The PDK used here is IHP SG13G2 with a modified .lib file: the timing, capacitance and power values were changed, while the .lef, .gds and wire RC files are unchanged. All results below are for the modified .lib, and differ from what the original PDK gives.

File: config.mk
export PLATFORM = ihp-sg13g2
export DESIGN_NAME = adder_result_collector
export DESIGN_NICKNAME = d
export VERILOG_FILES = /design/src/rtl/adder_pkg.sv /design/src/rtl/adder_result_collector_sync_fifo_ptr.sv /design/src/rtl/adder_result_collector.sv
export SDC_FILE = /design/constraint.sdc
export NUM_CORES = 1
export LEC_CHECK = 0
export BUFFER_PORTS_ARGS = -buffer_cell sg13g2_buf_2
export CELL_PAD_IN_SITES_DETAIL_PLACEMENT = 0
export CELL_PAD_IN_SITES_GLOBAL_PLACEMENT = 1
export CORE_ASPECT_RATIO = 2
export CORE_MARGIN = 20
export CORE_UTILIZATION = 49
export DETAILED_ROUTE_END_ITERATION = 16
export GPL_ROUTABILITY_DRIVEN = 0
export HOLD_SLACK_MARGIN = 0.08
export LIB_FILES = /design/modified/sg13g2_stdcell_typ_1p20V_25C.lib
export MAX_ROUTING_LAYER = Metal4
export PLACE_DENSITY = 0.92
export REMOVE_ABC_BUFFERS = 1
export SYNTH_ARGS = -nofsm -noshare
export SYNTH_HDL_FRONTEND = slang
export SYNTH_SLANG_ARGS = --single-unit
File: constraint.sdc
create_clock -name clk -period 2.3 [get_ports clk]
set_clock_uncertainty 0.2 [all_clocks]
set_input_delay 0.23 -clock clk [delete_from_list [all_inputs] [get_ports clk]]
set_output_delay 0.23 -clock clk [all_outputs]
set_load 0.01 [all_outputs]
File: src/rtl/adder_pkg.sv
// Shared adder definitions: operand width, result width and the result type
// used by the adder, its interface and the downstream collector.
package adder_pkg;

    localparam int unsigned ADDER_OP_W = 4;
    localparam int unsigned DATA_W     = 7;

    typedef logic [DATA_W-1:0] adder_result_t;

endpackage : adder_pkg

File: src/rtl/adder_result_collector_sync_fifo_ptr.sv
// Pointer / occupancy bookkeeping for a synchronous FIFO of DEPTH entries.
// Ports:
//   clk, reset       - clock, synchronous active-high reset
//   push, pop        - qualified write / read strobes for this cycle
//   wr_ptr, rd_ptr   - next write slot / current head slot
//   count            - occupancy 0..DEPTH
//   full, empty      - count == DEPTH / count == 0
//   valid            - head holds data (registered complement of empty)
module sync_fifo_ptr #(
    parameter int unsigned DEPTH = 8
) (
    input  logic                       clk,
    input  logic                       reset,
    input  logic                       push,
    input  logic                       pop,
    output logic [$clog2(DEPTH)-1:0]   wr_ptr,
    output logic [$clog2(DEPTH)-1:0]   rd_ptr,
    output logic [$clog2(DEPTH):0]     count,
    output logic                       full,
    output logic                       empty,
    output logic                       valid
);

    localparam int unsigned PTR_W = $clog2(DEPTH);
    localparam int unsigned CNT_W = PTR_W + 1;

    logic [PTR_W-1:0] wr_ptr_q, wr_ptr_d;
    logic [PTR_W-1:0] rd_ptr_q, rd_ptr_d;
    logic [CNT_W-1:0] count_q, count_d;
    logic             full_q, full_d;
    logic             empty_q, empty_d;
    logic             valid_q, valid_d;

    // Next-state: pointers wrap naturally, flags derived from next count
    always_comb begin
        wr_ptr_d = wr_ptr_q;
        rd_ptr_d = rd_ptr_q;
        count_d  = count_q;
        if (push) begin
            wr_ptr_d = wr_ptr_q + PTR_W'(1);
        end
        if (pop) begin
            rd_ptr_d = rd_ptr_q + PTR_W'(1);
        end
        case ({push, pop})
            2'b10:   count_d = count_q + CNT_W'(1);
            2'b01:   count_d = count_q - CNT_W'(1);
            default: count_d = count_q;
        endcase
        full_d  = (count_d == CNT_W'(DEPTH));
        empty_d = (count_d == '0);
        valid_d = (count_d != '0);
    end

    always_ff @(posedge clk) begin
        if (reset) begin
            wr_ptr_q <= '0;
            rd_ptr_q <= '0;
            count_q  <= '0;
            full_q   <= 1'b0;
            empty_q  <= 1'b1;
            valid_q  <= 1'b0;
        end else begin
            wr_ptr_q <= wr_ptr_d;
            rd_ptr_q <= rd_ptr_d;
            count_q  <= count_d;
            full_q   <= full_d;
            empty_q  <= empty_d;
            valid_q  <= valid_d;
        end
    end

    assign wr_ptr = wr_ptr_q;
    assign rd_ptr = rd_ptr_q;
    assign count  = count_q;
    assign full   = full_q;
    assign empty  = empty_q;
    assign valid  = valid_q;

endmodule : sync_fifo_ptr

File: src/rtl/adder_result_collector.sv
// Buffers adder results in a show-ahead FIFO, hands them to a consumer over
// valid/ready, and tracks a running total plus a saturating drop counter.
// Ports:
//   clk, reset            - clock, synchronous active-high reset
//   in_valid, in_sum      - adder result stream (no backpressure)
//   out_valid, out_ready  - consumer handshake; out_sum is the FIFO head
//   count, full, empty    - FIFO occupancy status
//   total                 - wrapping sum of every accepted result
//   drop_cnt, overflow    - results lost while full; sticky loss flag
module adder_result_collector
    import adder_pkg::*;
#(
    parameter int unsigned DEPTH  = 8,
    parameter int unsigned ACC_W  = 16,
    parameter int unsigned DROP_W = 8
) (
    input  logic                     clk,
    input  logic                     reset,
    input  logic                     in_valid,
    input  adder_result_t            in_sum,
    output logic                     out_valid,
    input  logic                     out_ready,
    output adder_result_t            out_sum,
    output logic [$clog2(DEPTH):0]   count,
    output logic                     full,
    output logic                     empty,
    output logic [ACC_W-1:0]         total,
    output logic [DROP_W-1:0]        drop_cnt,
    output logic                     overflow
);

    localparam int unsigned PTR_W = $clog2(DEPTH);

    logic [PTR_W-1:0] wr_ptr;
    logic [PTR_W-1:0] rd_ptr;
    logic             pop;
    logic             push;
    logic             drop;

    adder_result_t    mem [DEPTH];

    logic [ACC_W-1:0]  total_q, total_d;
    logic [DROP_W-1:0] drop_q, drop_d;
    logic              overflow_q, overflow_d;

    // A full FIFO still accepts a write when the head leaves on the same edge
    assign pop  = out_valid && out_ready;
    assign push = in_valid && (!full || pop);
    assign drop = in_valid && full && !pop;

    sync_fifo_ptr #(
        .DEPTH (DEPTH)
    ) u_ptr (
        .clk    (clk),
        .reset  (reset),
        .push   (push),
        .pop    (pop),
        .wr_ptr (wr_ptr),
        .rd_ptr (rd_ptr),
        .count  (count),
        .full   (full),
        .empty  (empty),
        .valid  (out_valid)
    );

    // Storage needs no reset; contents are only observed behind out_valid
    always_ff @(posedge clk) begin
        if (!reset && push) begin
            mem[wr_ptr] <= in_sum;
        end
    end

    assign out_sum = mem[rd_ptr];

    // Accumulator and loss tracking
    always_comb begin
        total_d    = total_q;
        drop_d     = drop_q;
        overflow_d = overflow_q;
        if (push) begin
            total_d = total_q + ACC_W'(in_sum);
        end
        if (drop) begin
            overflow_d = 1'b1;
            if (drop_q != '1) begin
                drop_d = drop_q + DROP_W'(1);
            end
        end
    end

    always_ff @(posedge clk) begin
        if (reset) begin
            total_q    <= '0;
            drop_q     <= '0;
            overflow_q <= 1'b0;
        end else begin
            total_q    <= total_d;
            drop_q     <= drop_d;
            overflow_q <= overflow_d;
        end
    end

    assign total    = total_q;
    assign drop_cnt = drop_q;
    assign overflow = overflow_q;

endmodule : adder_result_collector

File: ihp-sg13g2_excerpts/config.mk
# Excerpt of ihp-sg13g2/config.mk
# A value set with ?= is a default, which the design's own settings replace.
export DONT_USE_CELLS += \
sg13g2_lgcp_1 \
sg13g2_sighold \
sg13g2_slgcp_1 \
sg13g2_dfrbp_2
export IO_PLACER_V ?= Metal2
export IO_PLACER_H ?= Metal3
export MIN_ROUTING_LAYER    ?= Metal2
export MAX_ROUTING_LAYER    ?= Metal5
File: ihp-sg13g2_excerpts/tech.lef
# Excerpt of ihp-sg13g2/lef/sg13g2_tech.lef
LAYER Metal1
  TYPE ROUTING ;
  DIRECTION HORIZONTAL ;
  PITCH 0.42 ;
  WIDTH 0.16 ;
END Metal1
LAYER Metal2
  TYPE ROUTING ;
  DIRECTION VERTICAL ;
  PITCH 0.48 ;
  WIDTH 0.20 ;
END Metal2
LAYER Metal3
  TYPE ROUTING ;
  DIRECTION HORIZONTAL ;
  PITCH 0.42 ;
  WIDTH 0.20 ;
END Metal3
LAYER Metal4
  TYPE ROUTING ;
  DIRECTION VERTICAL ;
  PITCH 0.48 ;
  WIDTH 0.20 ;
END Metal4
LAYER Metal5
  TYPE ROUTING ;
  DIRECTION HORIZONTAL ;
  PITCH 0.42 ;
  WIDTH 0.20 ;
END Metal5
# Excerpt of ihp-sg13g2/lef/sg13g2_stdcell.lef
SITE CoreSite
  CLASS CORE ;
  SIZE 0.48 BY 3.78 ;
END CoreSite
File: ihp-sg13g2_excerpts/setRC.tcl
# Excerpt of ihp-sg13g2/setRC.tcl
# kohm/um and pF/um, for estimates until the routed wires are extracted.
set_layer_rc -layer Metal2 -resistance 2.53519E-03 -capacitance 1.69121E-04
set_layer_rc -layer Metal3 -resistance 1.54329E-03 -capacitance 1.82832E-04
set_layer_rc -layer Metal4 -resistance 6.31424E-04 -capacitance 1.66454E-04
set_layer_rc -layer Metal5 -resistance 6.84051E-04 -capacitance 8.57431E-05
set_wire_rc -signal -resistance 2.07259E-03 -capacitance 1.73072E-04
set_wire_rc -clock -resistance 2.48603E-03 -capacitance 1.44812E-04
File: ihp-sg13g2_excerpts/modified/cells.lib
/* modified .lib (not the original values) */
/* An excerpt, not the whole library; the values are the modified ones that the flow read. Cells:
   for some kinds of gate, the type with the most instances after synthesis of run 1. It also covers
   part of the worst setup path after layout of run 1. Some of that path's arcs have their delay
   table, with only the index points near the path's slews and loads. Where several tables fit an
   arc's edges, the slowest sets its delay; tables that set no delay on this path are left out. The
   other tables are samples, cut to their first index points. Other cells, attributes and tables are
   omitted. */
/* /design/modified/sg13g2_stdcell_typ_1p20V_25C.lib (modified) */
library (sg13g2_stdcell_typ_1p20V_25C) {
  delay_model : table_lookup;
  capacitive_load_unit (1,pf);
  leakage_power_unit : "1pW";
  time_unit : "1ns";
  voltage_unit : "1V";
  nom_voltage : 1.2;
  power_lut_template (POWER_7x7ds1) {
    variable_1 : input_transition_time;
    variable_2 : total_output_net_capacitance;
  }
  lu_table_template (TIMING_DELAY_7x7ds1) {
    variable_1 : input_net_transition;
    variable_2 : total_output_net_capacitance;
  }
  power_lut_template (passive_POWER_7x1ds1) {
    variable_1 : input_transition_time;
  }
  cell (sg13g2_a21o_2) {
    area : 14.5152;
    pin (X) {
      direction : "output";
      function : "((A1*A2)+B1)";
      max_capacitance : 0.6;
      timing () {
        related_pin : "A1";
        timing_sense : positive_unate;
        timing_type : combinational;
        when : "!B1";
        cell_rise (TIMING_DELAY_7x7ds1) {
          index_1 ("0.0186, 0.0966");
          index_2 ("0.001, 0.0468");
          values ( \
            "0.125241, 0.237426", \
            "0.179816, 0.292855" \
          );
        }
      }
    }
    pin (A1) {
      direction : "input";
      capacitance : 0.0025219;
      rise_capacitance : 0.00249224;
      fall_capacitance : 0.00255156;
    }
    pin (A2) {
      direction : "input";
      capacitance : 0.00251637;
      rise_capacitance : 0.00253992;
      fall_capacitance : 0.00249282;
    }
    pin (B1) {
      direction : "input";
      capacitance : 0.00239122;
      rise_capacitance : 0.00243188;
      fall_capacitance : 0.00235056;
    }
  }
  cell (sg13g2_a21oi_1) {
    area : 9.072;
    cell_leakage_power : 216.362;
    pin (Y) {
      direction : "output";
      function : "!((A1*A2)+B1)";
      max_capacitance : 0.3;
    }
    pin (A1) {
      direction : "input";
      capacitance : 0.00262211;
      rise_capacitance : 0.00259775;
      fall_capacitance : 0.00264647;
    }
    pin (A2) {
      direction : "input";
      capacitance : 0.00265306;
      rise_capacitance : 0.00269336;
      fall_capacitance : 0.00261275;
    }
    pin (B1) {
      direction : "input";
      capacitance : 0.00250411;
      rise_capacitance : 0.00256546;
      fall_capacitance : 0.00244278;
    }
  }
  cell (sg13g2_a21oi_2) {
    area : 14.5152;
    pin (Y) {
      direction : "output";
      function : "!((A1*A2)+B1)";
      max_capacitance : 0.6;
      timing () {
        related_pin : "A1";
        timing_sense : negative_unate;
        timing_type : combinational;
        cell_rise (TIMING_DELAY_7x7ds1) {
          index_1 ("0.0186, 0.0966");
          index_2 ("0.001, 0.0468, 0.078");
          values ( \
            "0.0618993, 0.258854, 0.390053", \
            "0.097582, 0.305795, 0.437661" \
          );
        }
      }
    }
    pin (A1) {
      direction : "input";
      capacitance : 0.00505734;
      rise_capacitance : 0.00500956;
      fall_capacitance : 0.00510513;
    }
    pin (A2) {
      direction : "input";
      capacitance : 0.00528984;
      rise_capacitance : 0.00536908;
      fall_capacitance : 0.0052106;
    }
    pin (B1) {
      direction : "input";
      capacitance : 0.0049069;
      rise_capacitance : 0.00503004;
      fall_capacitance : 0.00478375;
    }
  }
  cell (sg13g2_a221oi_1) {
    area : 14.5152;
    pin (Y) {
      direction : "output";
      function : "!((A1*A2)+(B1*B2)+C1)";
      max_capacitance : 0.3;
      timing () {
        related_pin : "A2";
        timing_sense : negative_unate;
        timing_type : combinational;
        when : "(A1 * B1 * !B2 * !C1)";
        cell_rise (TIMING_DELAY_7x7ds1) {
          index_1 ("0.0186, 0.0966");
          index_2 ("0.001, 0.0234");
          values ( \
            "0.172, 0.461505", \
            "0.215888, 0.507214" \
          );
        }
      }
    }
    pin (A1) {
      direction : "input";
      capacitance : 0.0025809;
      rise_capacitance : 0.00255889;
      fall_capacitance : 0.00260291;
    }
    pin (A2) {
      direction : "input";
      capacitance : 0.00261215;
      rise_capacitance : 0.00265416;
      fall_capacitance : 0.00257015;
    }
    pin (B1) {
      direction : "input";
      capacitance : 0.00254434;
      rise_capacitance : 0.0025371;
      fall_capacitance : 0.00255158;
    }
    pin (B2) {
      direction : "input";
      capacitance : 0.00262791;
      rise_capacitance : 0.00268417;
      fall_capacitance : 0.00257167;
    }
    pin (C1) {
      direction : "input";
      capacitance : 0.00248463;
      rise_capacitance : 0.00255203;
      fall_capacitance : 0.00241723;
    }
  }
  cell (sg13g2_and2_1) {
    area : 9.072;
    cell_leakage_power : 162.38;
    pin (X) {
      direction : "output";
      function : "(A*B)";
      max_capacitance : 0.3;
      timing () {
        related_pin : "A";
        timing_sense : positive_unate;
        timing_type : combinational;
        cell_rise (TIMING_DELAY_7x7ds1) {
          index_1 ("0.0186, 0.0966");
          index_2 ("0.001, 0.0234");
          values ( \
            "0.100109, 0.203974", \
            "0.148716, 0.25405" \
          );
        }
      }
    }
    pin (A) {
      direction : "input";
      capacitance : 0.00312735;
      rise_capacitance : 0.00312958;
      fall_capacitance : 0.00312511;
    }
    pin (B) {
      direction : "input";
      capacitance : 0.00311943;
      rise_capacitance : 0.00318508;
      fall_capacitance : 0.00305377;
    }
  }
  cell (sg13g2_buf_1) {
    area : 7.2576;
    cell_leakage_power : 135.69;
    pin (X) {
      direction : "output";
      function : "A";
      max_capacitance : 0.3;
      timing () {
        related_pin : "A";
        timing_sense : positive_unate;
        timing_type : combinational;
        cell_rise (TIMING_DELAY_7x7ds1) {
          index_1 ("0.0186, 0.0966, 0.174");
          index_2 ("0.001, 0.0234, 0.039, 0.0648");
          values ( \
            "0.0497009, 0.115315, 0.158891, 0.230819", \
            "0.0829743, 0.149228, 0.192875, 0.26469", \
            "0.103788, 0.170779, 0.214343, 0.286279" \
          );
        }
      }
    }
    pin (A) {
      direction : "input";
      capacitance : 0.00226339;
      rise_capacitance : 0.00229273;
      fall_capacitance : 0.00223405;
    }
  }
  cell (sg13g2_dfrbpq_1) {
    area : 48.9888;
    cell_leakage_power : 918.929;
    pin (Q) {
      direction : "output";
      function : "IQ";
      max_capacitance : 0.3;
      timing () {
        related_pin : "CLK";
        timing_sense : non_unate;
        timing_type : rising_edge;
        cell_fall (TIMING_DELAY_7x7ds1) {
          index_1 ("0.0186, 0.0966");
          index_2 ("0.0234, 0.039, 0.0648");
          values ( \
            "0.292765, 0.341223, 0.421203", \
            "0.345594, 0.394244, 0.474181" \
          );
        }
      }
    }
    pin (CLK) {
      direction : "input";
      capacitance : 0.00335131;
      rise_capacitance : 0.00359291;
      fall_capacitance : 0.00306944;
      internal_power () {
        rise_power (passive_POWER_7x1ds1) {
          index_1 ("0.0186, 0.0966");
          values ( \
            "0.0110468, 0.0106605" \
          );
        }
      }
    }
    pin (D) {
      direction : "input";
      capacitance : 0.00171774;
      rise_capacitance : 0.00170553;
      fall_capacitance : 0.00172996;
    }
    pin (RESET_B) {
      direction : "input";
      capacitance : 0.00615486;
      rise_capacitance : 0.00616687;
      fall_capacitance : 0.00614484;
    }
    ff (IQ,IQN) {
      clear : "RESET_B'";
      clocked_on : "CLK";
      next_state : "D";
    }
  }
  cell (sg13g2_inv_1) {
    area : 5.4432;
    cell_leakage_power : 71.1936;
    pin (Y) {
      direction : "output";
      function : "!(A)";
      max_capacitance : 0.3;
      timing () {
        related_pin : "A";
        timing_sense : negative_unate;
        timing_type : combinational;
        cell_rise (TIMING_DELAY_7x7ds1) {
          index_1 ("0.0186, 0.0966");
          index_2 ("0.001, 0.0234");
          values ( \
            "0.0257059, 0.106121", \
            "0.0497917, 0.159224" \
          );
        }
      }
    }
    pin (A) {
      direction : "input";
      capacitance : 0.00341227;
      rise_capacitance : 0.00347385;
      fall_capacitance : 0.00335069;
    }
  }
  cell (sg13g2_mux2_1) {
    area : 18.144;
    cell_leakage_power : 354.728;
    pin (X) {
      direction : "output";
      function : "(!S*A0)+(S*A1)";
      max_capacitance : 0.3;
      timing () {
        related_pin : "A0";
        timing_sense : positive_unate;
        timing_type : combinational;
        cell_rise (TIMING_DELAY_7x7ds1) {
          index_1 ("0.0186, 0.0966");
          index_2 ("0.001, 0.0234, 0.039");
          values ( \
            "0.0847611, 0.160528, 0.208152", \
            "0.122863, 0.198986, 0.246714" \
          );
        }
      }
      internal_power () {
        related_pin : "S";
        rise_power (POWER_7x7ds1) {
          index_1 ("0.0186, 0.0966");
          index_2 ("0.001, 0.0234, 0.039");
          values ( \
            "0.00626297, 0.00652559, 0.00654456", \
            "0.00619995, 0.00644924, 0.00648954" \
          );
        }
      }
    }
    pin (A0) {
      direction : "input";
      capacitance : 0.0025303;
      rise_capacitance : 0.00256894;
      fall_capacitance : 0.00249165;
    }
    pin (A1) {
      direction : "input";
      capacitance : 0.002625;
      rise_capacitance : 0.00266348;
      fall_capacitance : 0.00258651;
    }
    pin (S) {
      direction : "input";
      capacitance : 0.00459578;
      rise_capacitance : 0.0046379;
      fall_capacitance : 0.00455367;
    }
  }
  cell (sg13g2_nand2_1) {
    area : 7.2576;
    cell_leakage_power : 131.618;
    pin (Y) {
      direction : "output";
      function : "!(A*B)";
      max_capacitance : 0.3;
      timing () {
        related_pin : "A";
        timing_sense : negative_unate;
        timing_type : combinational;
        cell_rise (TIMING_DELAY_7x7ds1) {
          index_1 ("0.0186, 0.0966, 0.174");
          index_2 ("0.001, 0.0234");
          values ( \
            "0.0206734, 0.0790429", \
            "0.0397721, 0.117857", \
            "0.0493032, 0.14861" \
          );
        }
      }
    }
    pin (A) {
      direction : "input";
      capacitance : 0.00274163;
      rise_capacitance : 0.00278126;
      fall_capacitance : 0.00270201;
    }
    pin (B) {
      direction : "input";
      capacitance : 0.00282921;
      rise_capacitance : 0.00294123;
      fall_capacitance : 0.00271719;
    }
  }
  cell (sg13g2_nor2_1) {
    area : 7.2576;
    cell_leakage_power : 123.556;
    pin (Y) {
      direction : "output";
      function : "!(A+B)";
      max_capacitance : 0.3;
      internal_power () {
        related_pin : "B";
        rise_power (POWER_7x7ds1) {
          index_1 ("0.0186, 0.0966, 0.174");
          index_2 ("0.001, 0.0234, 0.039");
          values ( \
            "0.00188939, 0.00224278, 0.0022449", \
            "0.00181883, 0.00202853, 0.00205858", \
            "0.00194916, 0.00200982, 0.00202593" \
          );
        }
      }
    }
    pin (A) {
      direction : "input";
      capacitance : 0.00258458;
      rise_capacitance : 0.00256035;
      fall_capacitance : 0.0026088;
    }
    pin (B) {
      direction : "input";
      capacitance : 0.0024812;
      rise_capacitance : 0.00254385;
      fall_capacitance : 0.00241854;
    }
  }
  cell (sg13g2_nor2_2) {
    area : 10.8864;
    pin (Y) {
      direction : "output";
      function : "!(A+B)";
      max_capacitance : 0.3;
      timing () {
        related_pin : "B";
        timing_sense : negative_unate;
        timing_type : combinational;
        cell_fall (TIMING_DELAY_7x7ds1) {
          index_1 ("0.174, 0.3294");
          index_2 ("0.001, 0.0234, 0.039");
          values ( \
            "0.0689862, 0.160267, 0.200936", \
            "0.0860208, 0.213503, 0.267734" \
          );
        }
      }
    }
    pin (A) {
      direction : "input";
      capacitance : 0.00493282;
      rise_capacitance : 0.00489396;
      fall_capacitance : 0.00497168;
    }
    pin (B) {
      direction : "input";
      capacitance : 0.00476367;
      rise_capacitance : 0.00488845;
      fall_capacitance : 0.00463888;
    }
  }
  cell (sg13g2_o21ai_1) {
    area : 9.072;
    cell_leakage_power : 148.169;
    pin (Y) {
      direction : "output";
      function : "!((A1+A2)*B1)";
      max_capacitance : 0.3;
      timing () {
        related_pin : "A2";
        timing_sense : negative_unate;
        timing_type : combinational;
        cell_fall (TIMING_DELAY_7x7ds1) {
          index_1 ("0.0966, 0.174");
          index_2 ("0.001, 0.0234");
          values ( \
            "0.07633, 0.205864", \
            "0.091831, 0.241135" \
          );
        }
      }
    }
    pin (A1) {
      direction : "input";
      capacitance : 0.00394471;
      rise_capacitance : 0.00405309;
      fall_capacitance : 0.00383634;
    }
    pin (A2) {
      direction : "input";
      capacitance : 0.0039085;
      rise_capacitance : 0.00412722;
      fall_capacitance : 0.00368978;
    }
    pin (B1) {
      direction : "input";
      capacitance : 0.00375527;
      rise_capacitance : 0.00386056;
      fall_capacitance : 0.00364998;
    }
  }
  cell (sg13g2_or3_2) {
    area : 14.5152;
    cell_leakage_power : 204.462;
    pin (X) {
      direction : "output";
      function : "(A+B+C)";
      max_capacitance : 0.6;
      timing () {
        related_pin : "A";
        timing_sense : positive_unate;
        timing_type : combinational;
        cell_rise (TIMING_DELAY_7x7ds1) {
          index_1 ("0.0186, 0.0966, 0.174");
          index_2 ("0.001, 0.0468");
          values ( \
            "0.0655325, 0.130351", \
            "0.104056, 0.169496", \
            "0.131656, 0.198881" \
          );
        }
      }
    }
    pin (A) {
      direction : "input";
      capacitance : 0.00268912;
      rise_capacitance : 0.00269774;
      fall_capacitance : 0.00268049;
    }
    pin (B) {
      direction : "input";
      capacitance : 0.0026224;
      rise_capacitance : 0.00265858;
      fall_capacitance : 0.00258622;
    }
    pin (C) {
      direction : "input";
      capacitance : 0.00249258;
      rise_capacitance : 0.0025948;
      fall_capacitance : 0.00239036;
    }
  }
  cell (sg13g2_tiehi) {
    area : 7.2576;
    cell_leakage_power : 54.5821;
    pin (L_HI) {
      direction : "output";
      function : "1";
    }
  }
  cell (sg13g2_xor2_1) {
    area : 14.5152;
    cell_leakage_power : 327.126;
    pin (X) {
      direction : "output";
      function : "(A^B)";
      max_capacitance : 0.3;
      timing () {
        related_pin : "A";
        timing_sense : non_unate;
        timing_type : combinational;
        cell_rise (TIMING_DELAY_7x7ds1) {
          index_1 ("0.0186, 0.0966");
          index_2 ("0.001, 0.0234, 0.039");
          values ( \
            "0.0681224, 0.221174, 0.325998", \
            "0.101314, 0.25957, 0.364735" \
          );
        }
      }
    }
    pin (A) {
      direction : "input";
      capacitance : 0.00574527;
      rise_capacitance : 0.00581365;
      fall_capacitance : 0.00567688;
    }
    pin (B) {
      direction : "input";
      capacitance : 0.00513561;
      rise_capacitance : 0.00521677;
      fall_capacitance : 0.00505445;
    }
  }
}
# results with the modified .lib
# Use of the excerpt's cells after synthesis of run 1
[synth_cells_by_type]
columns = ["lib_cell", "count", "total_area_um2"]
rows = [
  ["dfrbpq_1", 97, 4751.9],
  ["mux2_1", 61, 1106.8],
  ["nor2_1", 37, 268.5],
  ["nand2_1", 26, 188.7],
  ["o21ai_1", 23, 208.7],
  ["buf_1", 17, 123.4],
  ["xor2_1", 12, 174.2],
  ["a21oi_1", 10, 90.7],
  ["inv_1", 9, 49.0],
  ["a21oi_2", 8, 116.1],
  ["or3_2", 7, 101.6],
  ["and2_1", 4, 36.3],
  ["nor2_2", 3, 32.7],
  ["a21o_2", 2, 29.0],
  ["a221oi_1", 2, 29.0],
  ["tiehi", 1, 7.3],
  ["types not in the excerpt (23)", 95, 1527.5],
  ["all cells", 414, 8841.4],
]

# Slew, load and delay along the final worst setup path of run 1
# Extracted parasitics: loads include the wires, and delays are computed at the effective capacitance, not at the whole load.
[layout_launch]
kind = "reg2reg"
launch_clk_at_ns = 0.3004
[layout_arcs]
columns = ["lib_cell", "arc", "edges", "wire_delay_in_ns", "in_slew_ns", "load_pF", "arc_delay_ns", "out_arrival_ns"]
rows = [
  ["dfrbpq_1", "CLK->Q", "rise->fall", 0.0000, 0.0304, 0.0250, 0.3054, 0.6059],
  ["a22oi_1", "B2->Y", "fall->rise", 0.0002, 0.1152, 0.0105, 0.2060, 0.8121],
  ["nor2_2", "B->Y", "rise->fall", 0.0001, 0.1811, 0.0118, 0.1146, 0.9267],
  ["a221oi_1", "A2->Y", "fall->rise", 0.0001, 0.0778, 0.0045, 0.2510, 1.1778],
  ["buf_2", "A->X", "rise->rise", 0.0000, 0.1824, 0.0166, 0.1443, 1.3222],
  ["a21o_2", "A1->X", "rise->rise", 0.0004, 0.0494, 0.0332, 0.2253, 1.5479],
  ["buf_1", "A->X", "rise->rise", 0.0009, 0.1193, 0.0351, 0.1879, 1.7368],
  ["o21ai_1", "A2->Y", "rise->fall", 0.0003, 0.1488, 0.0057, 0.1167, 1.8538],
  ["a21oi_2", "A1->Y", "fall->rise", 0.0000, 0.0859, 0.0050, 0.1107, 1.9646],
]
[layout_path_end]
t_arrival_ns = 1.9646
required_ns = 2.2062
setup_slack_ns = 0.2416

# results with the modified .lib
==> metrics.csv, run 1 <==
metric,value,unit
setup_violations,0,
p_leak,539.3,nW
crit_path_start_kind,flop,
drtIter0Drc,174,
dieWidth,135.0,microns
ys_seq_area_frac,0.5375,
max_stage_delay,310,ps
route.vias.total,3313,
synthCells,414,
cts_buffers,17,
synth_flop_cell,dfrbpq_1,
drt_wl_total,14850,microns
outcome,"finished, violations left",
yosysTopAreaCell,dfrbpq_1,
vias_per_cell,5.596,
drive_gt1_frac,0.1605,
wire_per_inst,25.08,microns
fin_nets,590,
antenna_cells,0,
ir_worst_vdd,5.617,mV
failed_checks,fanout limit,
grt_pass1_vias,3445,
antenna_found_initial,0,
fin_setup_tns,0,ps
cts.path.max_buffers,2,
ys.warnings.count,1,
start_util,0.5048,
worstPathMaxFanout,8,
cts_tree,done,
crit_family,compound AO/OA/AOI/OAI gates,
portBuffers,49,
finalCritPeriodShare,0.8950,
cts_root_buffer,buf_8,
h-tree-depth,4,
crit_slowest_cell,dfrbpq_1,
cp_cell_sequence,a22oi_1 -> nor2_2 -> a221oi_1 -> buf_2 -> a21o_2 -> buf_1 -> o21ai_1 -> a21oi_2,
clock_latency,300,ps
grt_max_degree,17,
holdCritPathClass,input port to flop,
drv_fanout,1,
area_growth_syn_to_layout,20.93,%
yosysMostFrequentCell,dfrbpq_1,
overflow,0,
syn-cell-area,0.008842,sq mm
drc,0,
path_buf_inv,2,
cts.sinks,97,
nWellTaps,0,
synth_seq_cells,97,
crit_required,2210,ps
grt_usage,0.09531,
io_pins,50,
grt_pass1_wl,22920,microns
slew_viol_final,0,
critical_path_class,flop to flop,
avgSynthCellArea,21.36,sq um
fp.dieH,230.0,microns
design.core.area,0.01751,sq mm
first_pass_iters,4,
total_power,4.597,mW
ys_top_cells_by_count,"97 x dfrbpq_1, 61 x mux2_1, 37 x nor2_1",
worstPathArrival,1960,ps
dp_hpwl,11420,microns
detail-route-antenna-nets,0,
synth_cell_type_count,39,
fmax,0.4858,GHz
drv_cap,0,
synth.area.top_cells,"dfrbpq_1 54%, mux2_1 13%, mux4_1 6.0%",
synth_top_cell_area_share,0.5375,
tightest_slew,531.6,ps
slew_headroom,0.7880,
dieArea,0.03104,sq mm
rows,49,
fin_util,0.6105,
p_per_area,429.9,mW/mm^2
finalHoldViolCount,0,
endpoint_kind,flop,
timing.final.crit_period,2058,ps
clk_pin_slew,30,ps
rsz0062_at_grt,no,
==> stage by stage <==
step                      cell area (sq um)  hold WS (ps)  std cells  setup slack [ps]
final                                 10690         87.10        592             241.6
after global routing                  10690         83.54        592             49.59
after CTS                             10680         84.14        591             55.39
after detailed placement               9820         173.8        557             59.44
after global placement                 9820         167.2        557             78.39
after floorplan                        9146         102.7        479             264.3
==> state kept, by name, indices dropped and copies added (netlist names), named ones only <==
| register | flops |
|---|---|
| mem | 56 |
| total | 16 |
| drop_cnt | 8 |
| u_ptr.count | 4 |
| u_ptr.rd_ptr | 3 |
| u_ptr.wr_ptr | 3 |
| overflow | 1 |
| u_ptr.empty | 1 |
| u_ptr.full | 1 |
| u_ptr.valid | 1 |
==> cell families after synthesis <==
logic type / synth area share
buffers and inverters: 0.05069
DFF: 0.5375
muxes: 0.1855
and+or+nand+nor: 0.1254
xor gates and xnor gates: 0.03612
AOI/OAI and AO/OA: 0.06401
other: 0.0008209
==> repair_timing <==
action                                 CTS  global route
hold buffers                             2             0
setup buffers                            0             1
resized for setup                        0             0
endpoints found under the hold margin    8             0
setup endpoints to repair                0             7
==> cell usage in the layout (no fill, tap or decap), drive strengths merged, types with 3 or more instances in the layout <==
cell / n
mux2: 61
or2: 3
nand3: 13
a21oi: 18
a22oi: 5
tiehi: 97
inv: 25
xor2: 12
or3: 10
xnor2: 10
nand4: 3
nor3: 8
dfrbpq: 97
o21ai: 23
and2: 4
a21o: 5
nor2: 40
nand2: 28
mux4: 14
nor2b: 10
buf: 96
==> power breakdown <==
| group | internal [mW] | switching, mW |
|---|---|---|
| Sequential | 2.55 | 0.0884 |
| Clock | 0.990 | 0.560 |
| Combinational | 0.201 | 0.212 |
| Total | 3.74 | 0.860 |
==> area by class of cell <==
class,count,area [sq um]
clock buffers,17,749.3
inverters,10,56.25
flip-flops and latches,97,4752
tie cells,97,704.0
fillers,877,6822
repair buffers,81,714.9
clock inverters,15,81.65
multi-input cells,275,3634
==> worst min-delay path, delay by kind of cell <==
kind,cells,cell delay (ps)
AOI/OAI and AO/OA,1,110
buffers and inverters,1,90
and+or+nand+nor,1,90
==> worst paths after layout <==
check	from	endpoint	slack (ps)	cells past startpoint
setup reg to reg	total[1]	total[8]	240	8
hold reg to reg	mem[5][6]	mem[5][6]	180	2
setup / recovery	total[1]	total[8]	240	8
hold / removal	in_valid	overflow	90	3
==> metal layers <==
layer	vias up	routed length, microns	part of all wire	global-route usage
Metal4	0	412	0.028	0
Metal2	1461	8998	0.61	0.1982
Metal3	69	5438	0.37	0.08952
Metal5	-	0	0	-
Metal1	1783	-	-	-
Note: power is estimated with default switching activity, not from simulation.
==> run 2: changes to the inputs <==
Settings changed: ABC_CLOCK_PERIOD_IN_PS set to 2210.
Clock period 2.3 ns to 2.21 ns, I/O delays scaled along.
# results with the modified .lib
==> run 2 against run 1 <==
Net effect:
- the run still ends with fanout limit unresolved
- fmax grew 1.1%
- wire length grew 1.6%
- global-route usage grew 0.12 points
- clock-buffer cell count is the same
- core utilization grew 0.35 points
- power grew 4.4%
- register-to-register slack lost 70 ps
- flip-flop and latch count is the same
- via count grew 1.0%
- final cell count grew 1.0%
- sequential share of layout area shrank 0.25 points
- critical path type unchanged
- largest cell class unchanged
- highest routed layer unchanged
==> metrics.csv, run 2 (synthesis gave the netlist of run 1 again) <==
metric,value,unit
outcome,"finished, violations left",
failed_checks,fanout limit,
h-tree-depth,4,
cp_cell_sequence,nor2_1 -> nor2b_1 -> a221oi_1 -> buf_2 -> a21o_2 -> buf_1 -> o21ai_1 -> a21oi_2,
clk_pin_slew,30,ps
dieWidth,135.0,microns
largest_register_ff_count,56,
cts_tree,done,
design.core.area,0.01751,sq mm
drv_cap,0,
fin_nets,596,
fin_setup_tns,0,ps
instances_no_fill,598,
setup_violations,0,
first_pass_iters,5,
fp.dieH,230.0,microns
p_sw_frac,0.1889,
drtIter0Drc,140,
fmax,0.4910,GHz
cts_root_buffer,buf_8,
drv_fanout,1,
p_per_area,446.2,mW/mm^2
portBuffers,49,
grt_max_degree,17,
timing.final.crit_period,2037,ps
cts-resized-gates,0,
rows,49,
holdCritPathClass,input port to flop,
clock_latency,300,ps
slew_headroom,0.8156,
antenna_cells,0,
dp_hpwl,11620,microns
drc,0,
grt_pass1_vias,3453,
detail-route-antenna-nets,0,
antenna_found_initial,0,
grt_pass1_wl,23070,microns
fin_util,0.6140,
power_frac_comb,0.091,
worstPathArrival,1940,ps
p_clk_frac,0.337,
hold_slack,108.9,ps
largest-register,mem,
crit_required,2110,ps
rsz0062_at_grt,no,
crit_slowest_cell,dfrbpq_1,
grt_usage,0.09655,
worstPathMaxFanout,6,
vias_per_cell,5.595,
endpoint_kind,flop,
overflow,0,
crit_path_start_kind,flop,
power_switching,0.9063,mW
ir_worst_vdd,3.759,mV
tightest_slew,462.4,ps
drive_gt1_frac,0.1589,
io_pins,50,
max_stage_delay,320,ps
slew_viol_final,0,
finalCritPeriodShare,0.9216,
seq_power_share,0.571,
cts.path.max_buffers,2,
wire_per_inst,25.23,microns
start_util,0.5048,
place_inst,558,
p_leak,532.3,nW
critical_path_class,flop to flop,
cts_buffers,17,
finalHoldViolCount,0,
drt_wl_total,15090,microns
layout_common_cells,"97 x dfrbpq_1, 97 x tiehi, 61 x mux2_1",
nWellTaps,0,
route.vias.total,3346,
cts.sinks,97,
area_growth_syn_to_layout,21.63,%
dieArea,0.03104,sq mm
intPower,3.891,mW
run 2: timing repair:
action                                 in CTS  in global routing
setup buffers                               0                  4
setup endpoints to repair                   0                  7
endpoints found under the hold margin      13                  0
hold buffers                                4                  0
run 2: path summary, 6_finish.rpt:
kind / slack (ps) / start / cells past startpoint / endpoint
setup / recovery: 170 / total[2] / 8 / total[8]
hold / removal: 110 / in_sum[0] / 3 / mem[2][0]
setup reg to reg: 170 / total[2] / 8 / total[8]
hold reg to reg: 200 / mem[3][6] / 2 / mem[3][6]
run 2: area by class of cell:
class	instances	area [sq um]
repair buffers	87	776.6
inverters	10	56.25
fillers	891	6760
flip-flops and latches	97	4752
clock inverters	15	81.65
clock buffers	17	749.3
tie cells	97	704.0
multi-input cells	275	3634
run 2: routing by layer:
metal   track usage  vias to the layer above  routed length (microns)
Metal5            -                        -                        0
Metal4    0.0009112                        0                      343
Metal3      0.08778                       51                     5508
Metal2       0.2036                     1505                     9237
Metal1            -                     1790                        -
run 2: critical path, delay by kind of cell (launching register included):
kind	cells	cell delay [ps]
compound gates	4	700
buf+inv	2	310
flops	1	320
simple gates	2	300
run 2: stage by stage:
step | cell area, sq um | total power [mW] | setup WS [ps]
floorplan | 9146 | 3.009 | 174.3
global placement | 9827 | 3.175 | 108.4
detailed placement | 9827 | 3.194 | 41.20
CTS | 10720 | 4.826 | 1.130
global route | 10750 | 4.959 | 79.19
finish | 10750 | 4.798 | 173.3
run 2: power groups by stage:
stage	Sequential (mW)	Combinational [mW]	Clock, mW
finish	2.74	0.437	1.62
global route	2.76	0.489	1.71
floorplan	2.74	0.266	0
CTS	2.74	0.437	1.65
detailed placement	2.76	0.429	0
global placement	2.75	0.421	0
==> run 3: changes to the inputs <==
--- a/constraint.sdc
+++ b/constraint.sdc
@@ -4,2 +4,2 @@
 set_output_delay 0.221 -clock clk [all_outputs]
-set_load 0.01 [all_outputs]
+set_load 0.1 [all_outputs]
# results with the modified .lib
==> run 3 against run 2 <==
Net effect:
- the flow still finishes with violations (fanout limit)
- setup slack improved by 7.4 ps
- flip-flop and latch count unchanged
- critical endpoint is now out_sum[1]
- largest power group unchanged
- combinational power increased by 64%
- core utilization decreased by 0.12 points
- highest routed layer unchanged
==> metrics.csv, run 3 (synthesis gave the netlist of run 1 again) <==
metric,value,unit
outcome,"finished, violations left",
failed_checks,fanout limit,
drc,0,
r2r-start,total[1],
crit_path_start_kind,flop,
wire_per_inst,24.87,microns
drv_cap,0,
drive_gt1_frac,0.1597,
rows,49,
vias_per_cell,5.597,
route.vias.total,3330,
max_stage_delay,490,ps
crit_slowest_cell,dfrbpq_1,
setup_violations,0,
slew_headroom,0.8466,
grt_usage,0.09572,
worstPathArrival,1610,ps
clk_pin_slew,30,ps
drv_fanout,1,
h-tree-depth,4,
p_sw_frac,0.2341,
power_switching,1.190,mW
timing.final.crit_period,2029,ps
seq_area,0.004752,sq mm
grt_max_degree,17,
clock_latency,300,ps
worst-r2r-cell-count,7,
antenna_cells,0,
layout_common_cells,"97 x dfrbpq_1, 97 x tiehi, 61 x mux2_1",
postLayoutSetupSlackWorst,180.7,ps
top_layer,Metal4,
endpoint_kind,output port,
cp_cell_sequence,buf_8 -> mux4_1 -> mux2_1 -> buf_2,
crit_required,1790,ps
cts_tree,done,
dieArea,0.03104,sq mm
cts.path.max_buffers,2,
design.core.area,0.01751,sq mm
cts_root_buffer,buf_8,
wl_metal2,8764,microns
fin_util,0.6128,
critical_path_class,flop to output port,
nWellTaps,0,
tightest_slew,384.5,ps
detail-route-antenna-nets,0,
finalHoldViolCount,0,
rsz0062_at_grt,no,
fin_nets,593,
fin_setup_tns,0,ps
holdCritPathClass,input port to flop,
start_util,0.5048,
drt_wl_total,14800,microns
p_clk_frac,0.320,
seq_power_share,0.539,
io_pins,50,
overflow,0,
largest-register,mem,
p_per_area,473.6,mW/mm^2
crit_family,flip-flops,
cts-resized-gates,0,
grt_pass1_wl,23160,microns
multi_input_area,0.003634,sq mm
min_from,in_sum[5],
metal3_length,5348,microns
grt_pass1_vias,3457,
dp_hpwl,11500,microns
ir_worst_vdd,4.891,mV
area_growth_syn_to_layout,21.38,%
portBuffers,49,
cts_buffers,17,
antenna_found_initial,0,
place_area,0.009827,sq mm
intPower,3.892,mW
finalCritPeriodShare,0.9182,
fmax,0.4928,GHz
dieWidth,135.0,microns
fp.dieH,230.0,microns
hold_slack,139.9,ps
total_power,5.082,mW
drtIter0Drc,165,
rrSetupSlack,230,ps
slew_viol_final,0,
cts.sinks,97,
min_path_cells,3,
wl_metal4,686,microns
fin_area,0.01073,sq mm
p_leak,539.0,nW
worstPathMaxFanout,8,
first_pass_iters,4,
power_frac_comb,0.141,
holdPathEnd,mem[6][5],
post-place-ws,164.4,ps
path_buf_inv,2,
instances_no_fill,595,
worstReg2RegEnd,total[15],
largest_register_ff_count,56,
final.fill_count,867,
place_inst,558,
==> run 3: cell count changes in the layout (fill, tap and decap cells not counted) <==
cell / before / now
buf_1: 31 / 28
==> run 3: per-layer routing <==
metal / vias up / global-route usage
Metal1: 1784 / -
Metal2: 1481 / 0.2023
Metal3: 65 / 0.08743
Metal4: 0 / 0
Metal5: - / -
==> run 3: power groups by stage <==
stage	Sequential (mW)	Combinational, mW	Clock [mW]
final	2.74	0.717	1.63
after global routing	2.76	0.769	1.72
after CTS	2.74	0.720	1.65
after detailed placement	2.76	0.711	0
after global placement	2.75	0.702	0
after floorplan	2.87	0.419	0
==> run 3: cell type report <==
cell class / instances / area share
inverters: 10 / 0.005241
flip-flops and latches: 97 / 0.4428
clock inverters: 15 / 0.007608
tie cells: 97 / 0.06560
repair buffers: 84 / 0.07033
multi-input cells: 275 / 0.3386
clock buffers: 17 / 0.06982
==> run 3: tightest hold or removal path, cell delays in order <==
cell and delay, ps:
buf_2 70, buf_1 140, mux2_1 150
==> run 3: what timing repair did <==
action	in CTS	in global routing
setup buffers	0	1
hold endpoints to repair	12	0
hold buffers	4	0
setup endpoints to repair	0	4
==> run 3: worst max-delay path by stage <==
stage / slack, ps / from / to / cells after the start
finish: 180 / flop / out_sum[1] / 4
global route: 70 / flop / out_sum[1] / 4
CTS: 100 / in_sum[0] / total[9] / 9
detailed placement: 160 / total[1] / total[9] / 7
global placement: 200 / total[1] / total[9] / 7
floorplan: -300 / total[0] / total[15] / 6
